--- src/rtl/fetch_stage.sv ---
// fetch_stage: single-issue instruction fetch with a synchronous-read ROM,
// an IF/ID holding register, stall/redirect handling and a sticky halt.
// Optional macro FETCH_DYN_COUNT_EN enables the 32-bit delivered-instruction
// counter on dyn_count; when undefined dyn_count is tied to zero.
module fetch_stage #(
    parameter int unsigned          PC_WIDTH = 10,
    parameter logic [PC_WIDTH-1:0]  RESET_PC = '0
) (
    input  logic                clk,
    input  logic                rst_n,
    input  logic                stall,
    input  logic                redirect_valid,
    input  logic [PC_WIDTH-1:0] redirect_pc,
    input  logic                halt_in,
    output logic [PC_WIDTH-1:0] imem_addr,
    output logic                imem_en,
    input  logic [8:0]          imem_data,
    output logic [8:0]          instr_out,
    output logic                instr_valid,
    output logic [PC_WIDTH-1:0] pc_out,
    output logic                halted,
    output logic [31:0]         dyn_count
);

    typedef enum logic {
        RUN    = 1'b0,
        HALTED = 1'b1
    } state_t;

    state_t              state;
    state_t              state_next;
    logic [PC_WIDTH-1:0] fetch_pc;
    logic [PC_WIDTH-1:0] pend_addr;
    logic                pending;
    logic                halt_req;

    // Halt when decode asks, or when a halt opcode is being handed over
    assign halt_req = halt_in ||
                      (instr_valid && !stall && (instr_out[8:4] == 5'b11010));

    assign halted = (state == HALTED);

    // State register
    always_ff @(posedge clk) begin
        if (!rst_n) begin
            state <= RUN;
        end else begin
            state <= state_next;
        end
    end

    // Next state and ROM interface
    always_comb begin
        state_next = state;
        imem_en    = 1'b0;
        imem_addr  = fetch_pc;
        case (state)
            RUN: begin
                imem_en = 1'b1;
                // While stalled with a read outstanding, re-present that
                // read's address so the ROM output still holds its data
                // when the stall lifts; fetch_pc itself stays put.
                if (stall && pending) begin
                    imem_addr = pend_addr;
                end
                if (halt_req) begin
                    state_next = HALTED;
                end
            end
            HALTED: begin
                state_next = HALTED;
            end
            default: begin
                state_next = RUN;
            end
        endcase
    end

    // Fetch PC, outstanding-read tracking and IF/ID register
    always_ff @(posedge clk) begin
        if (!rst_n) begin
            fetch_pc    <= RESET_PC;
            pend_addr   <= '0;
            pending     <= 1'b0;
            instr_out   <= '0;
            instr_valid <= 1'b0;
            pc_out      <= '0;
        end else if (state == RUN) begin
            if (halt_req) begin
                instr_valid <= 1'b0;
                pending     <= 1'b0;
            end else if (redirect_valid) begin
                fetch_pc    <= redirect_pc;
                pending     <= 1'b0;
                instr_valid <= 1'b0;
            end else if (!stall) begin
                instr_out   <= imem_data;
                pc_out      <= pend_addr;
                instr_valid <= pending;
                pend_addr   <= fetch_pc;
                pending     <= 1'b1;
                fetch_pc    <= fetch_pc + PC_WIDTH'(1);
            end
        end
    end

`ifdef FETCH_DYN_COUNT_EN
    logic [31:0] count;

    // Count every instruction accepted by decode
    always_ff @(posedge clk) begin
        if (!rst_n) begin
            count <= '0;
        end else if (instr_valid && !stall) begin
            count <= count + 32'd1;
        end
    end

    assign dyn_count = count;
`else
    assign dyn_count = '0;
`endif

endmodule

--- config.mk ---
export PLATFORM = ihp-sg13g2
export DESIGN_NAME = fetch_stage
export DESIGN_NICKNAME = d
export VERILOG_FILES = /design/src/rtl/fetch_stage.sv
export SDC_FILE = /design/constraint.sdc
export NUM_CORES = 1
export LEC_CHECK = 0
export ABC_CLOCK_PERIOD_IN_PS = 2200
export BUFFER_PORTS_ARGS = -buffer_cell sg13g2_buf_2
export CORE_ASPECT_RATIO = 2
export CORE_MARGIN = 20
export CORE_UTILIZATION = 55
export CTS_BUF_LIST = sg13g2_buf_4 sg13g2_buf_8
export DETAILED_ROUTE_END_ITERATION = 6
export PLACE_DENSITY = 0.91
export SLEW_MARGIN = 20
export SYNTH_ARGS = -nofsm -noshare
export SYNTH_HDL_FRONTEND = slang
export SYNTH_SLANG_ARGS = --single-unit
--- constraint.sdc ---
create_clock -name clk -period 2.2 [get_ports clk]
set_input_delay 0.22 -clock clk [delete_from_list [all_inputs] [get_ports clk]]
set_output_delay 0.22 -clock clk [all_outputs]
set_load 0.01 [all_outputs]
==> reports/summary.txt <==
fillcell total = 396
Initial Util = 0.572
global route total overflow = 0
P_sw = 259 uW
area grow syn2layout = 21.5%
Setup Skew = 0.00536 ns
Critical Path AT = 1.53 ns
Pins Over Slew Limit = 0
YS warnings = 1
worst skew pair latency = 0.23 ns
clock power share = 0.220
share of power burned in registers = 0.699
Leak = 160 nW
GR Util Metal4 = 0
sw frac = 0.171
largest net degree at the start of global routing = 9
Gate Count Post-Synth = 285
Placer Congestion = 0.554
synth cell count leaders = a21oi_1, buf_1, dfrbpq_1, nand2_1, nand2b_1
final setup fails = 0
Pre-antenna DRT Iters = 4
status = finished clean
f_max = 0.701 GHz
Pwr Total = 1.51 mW
Post-Syn Area = 4290 um2
GR Layer Usage Metal3 = 0.0997
worst-path fanout max = 8
DRT iter0 DRCs = 89
core area = 7490 um2
initial antenna violation count = 0
Setup CP Type = register to register
IO Pins = 88
share of post-route cells with drive strength above 1 = 0.168
DR WL/cell = 21.8 um
setup_tns = 0 ns
fin crit period = 1.43 ns
Yosys cell types = 27
Worst Reg-to-Reg Cells = 8
Pwr per Cell Area = 291 nW/um2
Hold/Removal Path Class = input pin to register
busiest grt layer = Metal2
row count = 32
WP data required = 2.30 ns
CTS clock-pin slew for the worst setup and hold paths = 0.05 ns
antenna viol nets, final = 0
PortBufs = 55
Post-CTS Repair Setup Buffers = 0
Die Wd = 102 um
Synth area leaders = dfrbpq_1, a21oi_1, nand2b_1, buf_1, nand2_1
Post-Layout Cell Count = 398
register-to-register path setup slack = 0.77 ns
vias in the first global route = 2057
footprint of the multi-input gates = 1760 um2
critical path launch point type = register
FF+latch area = 2060 um2
Synth top area share = 0.480
worst-margin pin slew = 0.273 ns
RSZ-0062 raised after global routing = false
H-tree levels = 3
CTS Root Cell = buf_4
gr usage total = 0.0749
antenna cells = 0
Final #Nets = 418
CTS Sinks = 42
Max Cap Violations = 0
Placed Cells = 383
Via density = 5.20
fin crit share = 0.648
Logic pwr share = 0.081
Post-DP Area = 5050 um2
cts bufs inserted = 9
ys flop type = dfrbpq_1
synthesized flop and latch total = 42
tap cells = 0
post_cts resized = 0
sequential-to-total area share from yosys stat = 0.480
cell taking the most area after synthesis = dfrbpq_1
final hold vios = 0
hpwl dp = 7010 um
Syn Area/Cell = 15.0 um2
hold depth = 3
first-pass GRT wire length = 13500 um
Clock Tree Buf Depth = 2
max-fanout violation count = 0
Worst slew margin = 0.891
Pint = 1.26 mW
Worst setup EP type = register
Metal2 Usage GRT = 0.218
Via Count = 2068
Post-CTS Hold Fix Bufs = 0
CTS tree = done
WL final = 8690 um
Die Area = 16900 um2
Die Ht = 165 um
Peak VDD IR = 0.00242 V
# DRC = 0
cell area after layout = 5210 um2
cell type report:
cell class,instances,share of cell area
clock buffers,9,0.0251
clock inverters,6,0.00627
inverters,5,0.00522
multi-input cells,184,0.338
flip-flops and latches,42,0.395
tie cells,74,0.103
repair buffers,78,0.128
state kept, by name (all words and copies together) (netlist names):
register / cells
instr_out: 9
halted: 1
pend_addr: 10
pc_out: 10
pending: 1
fetch_pc: 10
instr_valid: 1
cell usage in the layout (no fill, tap or decap):
cell type,n
a21oi_1,42
a221oi_1,1
a22oi_1,3
and2_1,7
and4_1,1
buf_1,23
buf_2,55
buf_4,9
dfrbpq_1,42
inv_1,11
mux2_1,13
nand2_1,37
nand2b_1,34
nand3_1,4
nand3b_1,1
nand4_1,4
nor2_1,11
nor2_2,1
nor2b_1,1
nor3_1,6
nor4_2,2
o21ai_1,14
or2_1,1
or3_1,1
tiehi,42
tielo,32
logic make-up (layout without fill, tap and decap cells):
| kind of cell | count (synthesis) | in the layout | synth area share |
|---|---|---|---|
| DFF | 42 | 42 | 0.480 |
| and+or+nand+nor | 111 | 111 | 0.226 |
| AOI/OAI and AO/OA | 60 | 60 | 0.129 |
| other | 2 | 74 | 0.00339 |
| buffers and inverters | 57 | 98 | 0.107 |
| muxes | 13 | 13 | 0.0550 |
metal layers:
layer	vias up	wire length, um	part of all wire
Metal1	1101	-	-
Metal2	913	4820	0.56
Metal3	54	3550	0.41
Metal4	0	319	0.037
Metal5	-	0	0
through the flow:
stage	hold slack (ns)	util	setup WS (ns)
2_1_floorplan	0.283	-	1.15
6_report	0.158	0.695	0.774
3_3_place_gp	0.291	0.674	0.788
4_1_cts	0.152	0.695	0.765
3_5_place_dp	0.293	0.674	0.651
5_1_grt	0.143	0.695	0.655
final timing paths:
| check | endpoint | startpoint |
|---|---|---|
| setup reg to reg | pc_out[4]$_SDFFE_PN0P_ | instr_out[8]$_SDFFE_PN0P_ |
| setup / recovery | pc_out[4]$_SDFFE_PN0P_ | instr_out[8]$_SDFFE_PN0P_ |
| hold / removal | instr_out[8]$_SDFFE_PN0P_ | imem_data[8] |
| hold reg to reg | pc_out[8]$_SDFFE_PN0P_ | pc_out[8]$_SDFFE_PN0P_ |
power by group through the flow:
| stage | combinational (mW) | clock (mW) | sequential [mW] |
|---|---|---|---|
| after global routing | 0.137 | 0.369 | 1.06 |
| after global placement | 0.115 | 0 | 1.07 |
| final | 0.123 | 0.333 | 1.06 |
| after detailed placement | 0.118 | 0 | 1.07 |
| after floorplan | 0.0930 | 0 | 1.07 |
| after CTS | 0.119 | 0.339 | 1.06 |
critical path: stages, from the launching register on:
cell      delay (ns)
dfrbpq_1        0.21
nand2b_1        0.08
nor4_2          0.25
nor4_2          0.13
buf_1           0.13
buf_1           0.14
buf_1           0.16
nand2b_1        0.12
a21oi_1         0.08
(Power assumes the default switching activity.)
